$ cat config.mk
export PLATFORM = ihp-sg13g2
export DESIGN_NAME = flipflop_bank_out
export DESIGN_NICKNAME = d
export VERILOG_FILES = /design/src/rtl/flipflop_bank_out.sv
export SDC_FILE = /design/constraint.sdc
export NUM_CORES = 1
export LEC_CHECK = 0
export BUFFER_PORTS_ARGS = -buffer_cell sg13g2_buf_2
export CORE_AREA = 20 20 83 86
export CTS_CLUSTER_SIZE = 6
export DETAILED_ROUTE_END_ITERATION = 8
export DIE_AREA = 0 0 103 106
export HOLD_SLACK_MARGIN = 0.06
export SKIP_LAST_GASP = 1
export SYNTH_ARGS = -nofsm -noshare
export SYNTH_HDL_FRONTEND = slang
export SYNTH_SLANG_ARGS = --single-unit
$ cat constraint.sdc
create_clock -name clk -period 1.1 [get_ports clk]
set_input_delay 0.22 -clock clk [delete_from_list [all_inputs] [get_ports clk]]
set_output_delay 0.22 -clock clk [all_outputs]
set_load 0.1 [all_outputs]
$ cat src/rtl/flipflop_bank_out.sv
// Bank of independent set/clear/toggle output flip-flops with optional edge detection,
// configurable set/clear priority and a retriggerable auto-clear timeout per channel.
module flipflop_bank_out #(
  parameter int                  CHANNELS   = 8,
  parameter logic [CHANNELS-1:0] DEFAULT    = '0,
  parameter bit                  EDGE       = 1'b0,
  parameter bit                  CLEAR_WINS = 1'b1,
  parameter int                  TIMEOUT    = 0
) (
  input  logic                clk,
  input  logic                rst,
  input  logic [CHANNELS-1:0] set,
  input  logic [CHANNELS-1:0] clear,
  input  logic [CHANNELS-1:0] toggle,
  output logic [CHANNELS-1:0] bits,
  output logic [CHANNELS-1:0] expired
);

  logic [CHANNELS-1:0] ev_set, ev_clr, ev_tog;
  logic [CHANNELS-1:0] do_set, do_clr, do_tog;

  // ---------------------------------------------------------------------------
  // Request qualification
  // ---------------------------------------------------------------------------
  if (EDGE) begin : g_edge
    logic [CHANNELS-1:0] set_h, clr_h, tog_h;

    // History tracks the inputs on every edge, reset included, so a request held
    // high through reset never looks like a fresh rising edge.
    // NOTE: sequential state uses non-blocking assignments so every register
    // samples pre-edge values regardless of process evaluation order.
    always_ff @(posedge clk) begin
      set_h <= set;
      clr_h <= clear;
      tog_h <= toggle;
    end

    assign ev_set = set    & ~set_h;
    assign ev_clr = clear  & ~clr_h;
    assign ev_tog = toggle & ~tog_h;
  end else begin : g_level
    assign ev_set = set;
    assign ev_clr = clear;
    assign ev_tog = toggle;
  end

  // Set/clear conflict resolution; either one masks a simultaneous toggle.
  if (CLEAR_WINS) begin : g_clear_wins
    assign do_set = ev_set & ~ev_clr;
    assign do_clr = ev_clr;
  end else begin : g_set_wins
    assign do_set = ev_set;
    assign do_clr = ev_clr & ~ev_set;
  end
  assign do_tog = ev_tog & ~ev_set & ~ev_clr;

  // ---------------------------------------------------------------------------
  // Output state
  // ---------------------------------------------------------------------------
  if (TIMEOUT == 0) begin : g_latch
    always_ff @(posedge clk) begin
      if (rst) begin
        bits <= DEFAULT;
      end else begin
        bits <= ((bits & ~do_clr) | do_set) ^ do_tog;
      end
    end

    assign expired = '0;
  end else begin : g_timed
    localparam int              TW       = (TIMEOUT > 0) ? $clog2(TIMEOUT + 1) : 1;
    localparam int              RELOAD_I = (TIMEOUT > 0) ? TIMEOUT - 1 : 0;
    localparam logic [TW-1:0]   RELOAD   = TW'(RELOAD_I);

    for (genvar i = 0; i < CHANNELS; i++) begin : g_ch
      logic          bit_q, bit_n;
      logic          exp_q, exp_n;
      logic [TW-1:0] tmr_q, tmr_n;

      // NOTE: every variable gets a default before the decision chain so no
      // path leaves one unassigned, which would infer a latch.
      always_comb begin
        bit_n = bit_q;
        tmr_n = tmr_q;
        exp_n = 1'b0;
        if (do_set[i]) begin
          bit_n = 1'b1;
          tmr_n = RELOAD;
        end else if (do_clr[i]) begin
          bit_n = 1'b0;
          tmr_n = '0;
        end else if (do_tog[i]) begin
          bit_n = ~bit_q;
          tmr_n = bit_q ? '0 : RELOAD;
        end else if (bit_q) begin
          // Timer reaching zero while high marks the last of TIMEOUT cycles.
          if (tmr_q == '0) begin
            bit_n = 1'b0;
            exp_n = 1'b1;
          end else begin
            tmr_n = tmr_q - TW'(1);
          end
        end
      end

      // A channel defaulting high is armed during reset, so it times out
      // TIMEOUT cycles after release like any other set.
      always_ff @(posedge clk) begin
        if (rst) begin
          bit_q <= DEFAULT[i];
          tmr_q <= DEFAULT[i] ? RELOAD : '0;
          exp_q <= 1'b0;
        end else begin
          bit_q <= bit_n;
          tmr_q <= tmr_n;
          exp_q <= exp_n;
        end
      end

      assign bits[i]    = bit_q;
      assign expired[i] = exp_q;
    end
  end

endmodule
=== Word-level counts from Yosys, hierarchy flattened ===
Index checks and enable logic that the tools add are counted.

* Output and inout port bits: 16
* Input port bits: 26
* Logic and storage cells: 9
* Bits in registers: 8

* Bitwise operators: 8

{| class="wikitable"
|+ Operator list
! cell !! count
|-
| bitwise AND 8 bit || 4
|-
| NOT 8 bit || 2
|-
| bitwise OR 8 bit || 1
|-
| bitwise XOR 8 bit || 1
|}

=== Logic depth before layout (Yosys ltp) ===
Gate-level depths: netlist of run 1.

* Depth after elaboration: 4
* Mapped depth: 2
* Gate-level depth less buffers: 2

=== Worst setup path before layout of run 1 ===
No wires, ideal clock.

* Kind: reg2reg
* Start: register bits[7]
* End: register bits[7]
* Stages on the path, launching flop included: 3
* Library setup time: 0.124 ns
* Setup slack: 0.271 ns
* Data required time: 0.976 ns
* Arrival: 0.705 ns
* Clock period less this slack: 0.829 ns
* Buffers on the path: 0
* Cells stage by stage: dfrbpq_1 xnor2_1 a21oi_2

* Longest elaborated chain between the ends: 3

{| class="wikitable"
|+ RTL lines
! item !! line !! RTL
|-
| start, declared || 15 || <nowiki>output logic [CHANNELS-1:0] bits,</nowiki>
|-
| start signal, assigned || 65 || <nowiki>bits <= ((bits & ~do_clr) | do_set) ^ do_tog;</nowiki>
|-
| bitwise AND 8 bit || 65 ||
|-
| bitwise OR 8 bit || 65 ||
|-
| bitwise XOR 8 bit || 65 ||
|}

Every way passes these cells.
A chain may end at the register's enable or synchronous reset.

=== Final worst setup path of run 1 ===
* Start: register bits[2]
* End: output bits[2]

No word-level cell between the ends.

==> results of run 1 <==
[logic make-up after synthesis]
logic type / Yosys count / synth area share, %
buf+inv: 16 / 12.5
other cells: 2 / 1.79
flops: 8 / 48.2
xor+xnor: 8 / 14.3
compound gates: 8 / 14.3
simple gates: 8 / 8.93
[final cells by class]
class                      count  area share [%]
timing repair buffer          33            25.3
tie                           16            9.82
clock buffer                   3            2.30
multi-input combinational     24            25.8
sequential                     8            33.1
inverter                       8            3.68
[cells in the mapped netlist]
cell type	instances	area (um2)
dfrbpq_1	8	392
tielo	1	7.26
tiehi	1	7.26
xnor2_1	8	116
inv_1	8	43.5
a21oi_2	8	116
or2_1	8	72.6
buf_1	8	58.1
[tightest hold or removal path, cell delays in order]
cell     delay, ps
buf_2           60
inv_1           40
a21oi_2         40
[where the power goes]
part           switching [mW]  internal [mW]  total (mW)
registers             0.00604          0.410       0.416
logic                   0.145         0.0504       0.196
clock network          0.0644         0.0540       0.119
[worst paths after layout]
kind            from       to  slack, ps
max reg2reg  bits[3]  bits[3]        610
min           set[2]  bits[2]        230
max          bits[2]  bits[2]        310
min reg2reg  bits[6]  bits[6]        360
[through the flow]
step | std cells | area, um2
after floorplan | 64 | 914
after global placement | 89 | 1160
after detailed placement | 89 | 1160
after CTS | 92 | 1180
after global routing | 92 | 1180
final | 92 | 1180
[metal layers]
| metal | global-route usage, % | part of all wire [%] |
|---|---|---|
| Metal4 | 0 | 0 |
| Metal2 | 6.53 | 53 |
| Metal5 | 0 | 0 |
| Metal3 | 4.97 | 47 |
==> summary.md, run 1 <==
| Metric | Value |
|---|---|
| Die width | between 100 and 150 um |
| Global-route wire length before repair | 3030 um |
| Clock Root Buffer | buf_2 |
| TritonCTS Buffers | 3 |
| WP depth | 1 |
| Input/output buffers | 33 |
| Via count | approximately 350 |
| WL Metal4 | 0 um |
| Largest net degree at the start of global routing | 9 |
| Clk_skew | 0 ps |
| Crit-path cells | buf_2 |
| Most common cell after layout, fill and taps aside | buf_2 |
| Maximum VDD drop | 1.62 mV |
| F_max | 1.26 GHz |
| Max FFs per register | 8 |
| Crit path buffers/inverters | 1 |
| Largest regs | bits: 8 flops |
| Critical Path RT | approximately 900 ps |
| Fillers | ~270 |
| Routed length per instance | 22.9 um |
| Cells after Synth | 50 |
| Metal3 Wirelength | roughly 990 um |
| CP Launch Type | flop |
| Leak | ~160 nW |
| Final Hold Fails | 0 |
| Die height | 106 um |
| Vias in the first global route | 420 |
| Biggest register | bits |
| Hold_buf cts | 0 |
| Wire length on Metal2 | between 1000 and 1500 um |
| Worst Hold Class | input pin to flop |
| Io pins | between 40 and 50 |
| DRC | 0 |
| Clock period minus worst slack | 792 ps |
| Clock H-tree levels | 1 |
| CTS tree | done |
| Pwr Total | 731 uW |
| DR iter-0 viols | 8 |
| Postcts setup bufs | 0 |
| GRT Overall Usage | 2.82% |
| CTS Sinks | 8 |
| DPL Wire Length | between 1500 and 2000 um |
| Fin Hold WS | around 230 ps |
| Status | finished, final reports clean |
| Final-stage net count | between 100 and 150 |
| Unique masters post-synth | 8 |
| Post-route ant nets | 0 |
| Footprint of the multi-input gates | 305 um2 |
| RePlAce Congestion | approximately 0.54 |
| Die ar. | 10900 um2 |
| Area growth, synth to finish | 45.5% |
| Slack of the critical path | between 300 and 400 ps |
| Nature of the critical path endpoint | primary output |
| Final setup fails | 0 |
| Cell Area, Synth | between 800 and 900 um2 |
| Row count | 16 |
| Initial antenna violation count | 0 |
| Worst hold path depth | 3 |
| Vias per cell | between 3 and 4 |
| CTS clk-pin slew, worst paths | around 50 ps |
| Tapcell count | 0 |
| Critical path fanouts, max | 2 |
| Reg2reg path depth | 2 |
| Pwr/cell area | 618 nW/um2 |
| Slowest Stage Delay on Critical Path | roughly 220 ps |
| Clk Latency, worst-skew pair | 150 ps |
| Core Util, Final | between 30% and 40% |
| Maximum root-to-sink buffer count | 2 |
| Crit path kind | flop to primary output |
| Period utilization | between 70% and 80% |
| RSZ-0062 raised after global routing | false |
| Setup TNS | 0 ps |
| Final Max Slew Viols | 0 |
| Max_cap viols | 0 |
| Post-CTS Resized | 0 |
| ANT cells | 0 |
| Worst slew margin | between 90% and 100% |
| Top Family by Delay on Critical Path | buffers and inverters |
| Worst Tran Pin Value | around 220 ps |
| Pins over their fanout limit | 0 |
| CP max stage cell | buf_2 |
| Sequential share of the synthesized area | approximately half |
| Register Area | 392 um2 |
| Detailed Routing Iterations Pass 1 | 2 |
| Remaining Overflow, GRT | 0 |
| CP Data Arrival Time | ~570 ps |
| Initial core utilization | 21.5% |
| Syn avg cell area | between 15 and 20 um2 |
| Synth Warn # | 1 |
| Final WL | about 2100 um |
| Core area | 3770 um2 |
| Worst slack, placed | 469 ps |
| Synth Register Bits | 8 |
| Layout cell share with drive strength beyond 1 | 47.8% |
Note: power is estimated with default switching activity, not from simulation.
==> run 2, diff against run 1 <==
ABC_AREA = 1   (was not set)
clock period = 0.8 ns   (was 1.1 ns; I/O delays follow)
==> run 2 against run 1 <==
Net effect:
- sequential cell count stayed put
- clock-buffer cell count stayed put
- design area up 2.8%
- sequential share of layout area up 0.30 points
- final cell count increased by 1.1%
- setup slack worse by 240 ps
- non-clock buffer count stayed put
- die area is the same
- critical path depth stayed put
- critical path type unchanged
- largest cell class unchanged
- largest power group unchanged
- highest routed layer unchanged
==> summary.md, run 2 <==
| Metric | Value |
|---|---|
| Layout cell share with drive strength beyond 1 | 57.0% (+9.2 points) |
| Cell Area, Synth | 831 um2 (+2.2%) |
| Post-CTS Resized | 0 (unchanged) |
| Clk Latency, worst-skew pair | 160 ps (about the same) |
| Biggest register | bits |
| CTS Sinks | 8 (unchanged) |
| Seq pwr share | 56.8% (-0.2 points) |
| Clock period minus worst slack | 732 ps |
| Sequential share of the synthesized area | 47.2% (-1.1 points) |
| Max FFs per register | 8 (unchanged) |
| Synth Flop Type | dfrbpq_1 |
| NetSw | 298 uW (+38%) |
| TritonCTS Buffers | 3 (unchanged) |
| Final Max Slew Viols | 0 (unchanged) |
| CP Launch Type | flop |
| Row count | 16 (unchanged) |
| ANT cells | 0 (unchanged) |
| Routed length per instance | 23.3 um (+2.1%) |
| Initial antenna violation count | 0 (unchanged) |
| Input/output buffers | 33 (unchanged) |
| Tapcell count | 0 (unchanged) |
| Worst Hold Class | input pin to flop |
| Synth Warn # | 1 (unchanged) |
| GRT Overall Usage | 2.91% (+0.087 points) |
| Global-route wire length before repair | 3080 um (+1.6%) |
| Comb pwr share | 26.7% (about the same) |
| Initial core utilization | 22.0% (+0.48 points) |
| P_int | 723 uW (+40%) |
| Post-synth top area share | 47.2% (-1.1 points) |
| Top Family by Delay on Critical Path | buffers and inverters |
| Worst Tran Pin Value | 216 ps (-1.71 ps) |
| CTS clk-pin slew, worst paths | 50 ps (about the same) |
| Period utilization | between 90% and 100% |
| F_max | approximately 1.4 GHz |
| Largest area contributor in the netlist | dfrbpq_1 |
| Pwr Total | 1.02 mW (+40%) |
| Crit-path cells | buf_2 |
| Clock Root Buffer | buf_2 |
| DRC | 0 (unchanged) |
| Pwr/cell area | 840 nW/um2 (+36%) |
| Vias per cell | 3.67 (-4.7%) |
| Clock H-tree levels | 1 (unchanged) |
| DR iter-0 viols | 8 (unchanged) |
| Cells after Synth | 51 (+2.0%) |
| RePlAce Congestion | 0.517 (-4.8%) |
| Post-route ant nets | 0 (unchanged) |
| Setup TNS | 0 ps (unchanged) |
| Io pins | 42 (unchanged) |
| Largest net degree at the start of global routing | 9 (unchanged) |
| Worst slew margin | 91.4% (about the same) |
| Final-stage net count | 121 (+0.83%) |
| Detailed Routing Iterations Pass 1 | 2 (unchanged) |
| Largest regs | bits: 8 flops |
| Die ar. | 10900 um2 (unchanged) |
| Remaining Overflow, GRT | 0 (unchanged) |
| Critical Path RT | 640 ps (-240 ps) |
| RSZ-0062 raised after global routing | false |
| Slowest Stage Delay on Critical Path | 210 ps (about the same) |
| Clk_skew | 0 ps (unchanged) |
| Max_cap viols | 0 (unchanged) |
| Via count | 341 (-3.7%) |
| Nature of the critical path endpoint | primary output |
| Hold_buf cts | 0 (unchanged) |
| Final setup fails | 0 (unchanged) |
| Top area cells in the synthesized netlist | dfrbpq_1 47%, nand2b_2 14%, xnor2_1 14% |
| Postcts setup bufs | 0 (unchanged) |
| Final Hold Fails | 0 (unchanged) |
| Area growth, synth to finish | 46.3% |
| Die height | 106 um (unchanged) |
| Die width | 103 um (unchanged) |
| Unique masters post-synth | 9 (+1) |
| Core Util, Final | 32.2% (+0.87 points) |
| Critical path fanouts, max | 2 (unchanged) |
| Crit path kind | flop to primary output |
| Status | finished, final reports clean |
| Pins over their fanout limit | 0 (unchanged) |
| Clock Power Share | 16.5% (+0.3 points) |
| Inst Count DP | 90 (+1.1%) |
| Leak | 163 nW (-1.2%) |
| CP max stage cell | buf_2 |
| Maximum VDD drop | 5.07 mV (+210%) |
| Maximum root-to-sink buffer count | 2 (unchanged) |
| Syn avg cell area | 16.3 um2 (+0.23%) |
| Vias in the first global route | 391 (-6.9%) |
| Most common cell after layout, fill and taps aside | buf_2 |
| Sw Ratio | 29.2% (-0.35 points) |
| CP Data Arrival Time | 570 ps (about the same) |
| Core area | 3770 um2 (unchanged) |
| Synth Register Bits | 8 (unchanged) |
| Crit path buffers/inverters | 1 (unchanged) |
| CTS tree | done |
| Count of non-filler cells in the finished layout | 93 (+1.1%) |
| Final WL | 2170 um (+3.2%) |
[run 2: worst register-to-register path: stages (launching register included)]
cell	delay, ps
dfrbpq_2	200
xnor2_1	100
a21oi_1	60
[run 2: cell families after synthesis]
logic type      after synthesis  synth area share, %
compound gates                8                 8.73
xor+xnor                      8                 14.0
buf+inv                      17                 14.4
flops                         8                 47.2
other cells                   2                 1.75
simple gates                  8                 14.0
[run 2: final cells by class]
type,count,area (um2)
inverter,9,61.7
fill,267,2560
sequential,8,406
tie,16,116
clock buffer,3,27.2
timing repair buffer,33,299
multi-input combinational,24,305
[run 2: power by group through the flow]
stage | registers (mW) | clock network, mW | logic (mW)
floorplan | 0.668 | 0 | 0.131
global placement | 0.588 | 0 | 0.269
global route | 0.580 | 0.200 | 0.287
CTS | 0.579 | 0.187 | 0.273
finish | 0.580 | 0.168 | 0.273
detailed placement | 0.589 | 0 | 0.272
[run 2: final timing paths]
check	startpoint	end	slack (ps)	cells after the start
worst max-delay path	bits[0]	bits[0]	70	1
worst min-delay path	set[3]	bits[3]	160	3
worst max register to register	bits[0]	bits[0]	330	2
worst min register to register	bits[6]	bits[6]	340	2
[run 2: per-layer routing]
metal,up-vias,GRT usage [%],wire (um)
Metal4,0,0,0
Metal2,121,7.40,1220
Metal1,220,-,-
Metal5,-,0,0
Metal3,0,4.64,951
[run 2: through the flow]
step	setup WS, ps	area, um2	hold slack [ps]
5_1_grt	28.0	1220	152
2_1_floorplan	158	947	263
3_3_place_gp	249	1190	318
6_report	67.6	1220	162
4_1_cts	44.1	1220	150
3_5_place_dp	244	1190	329
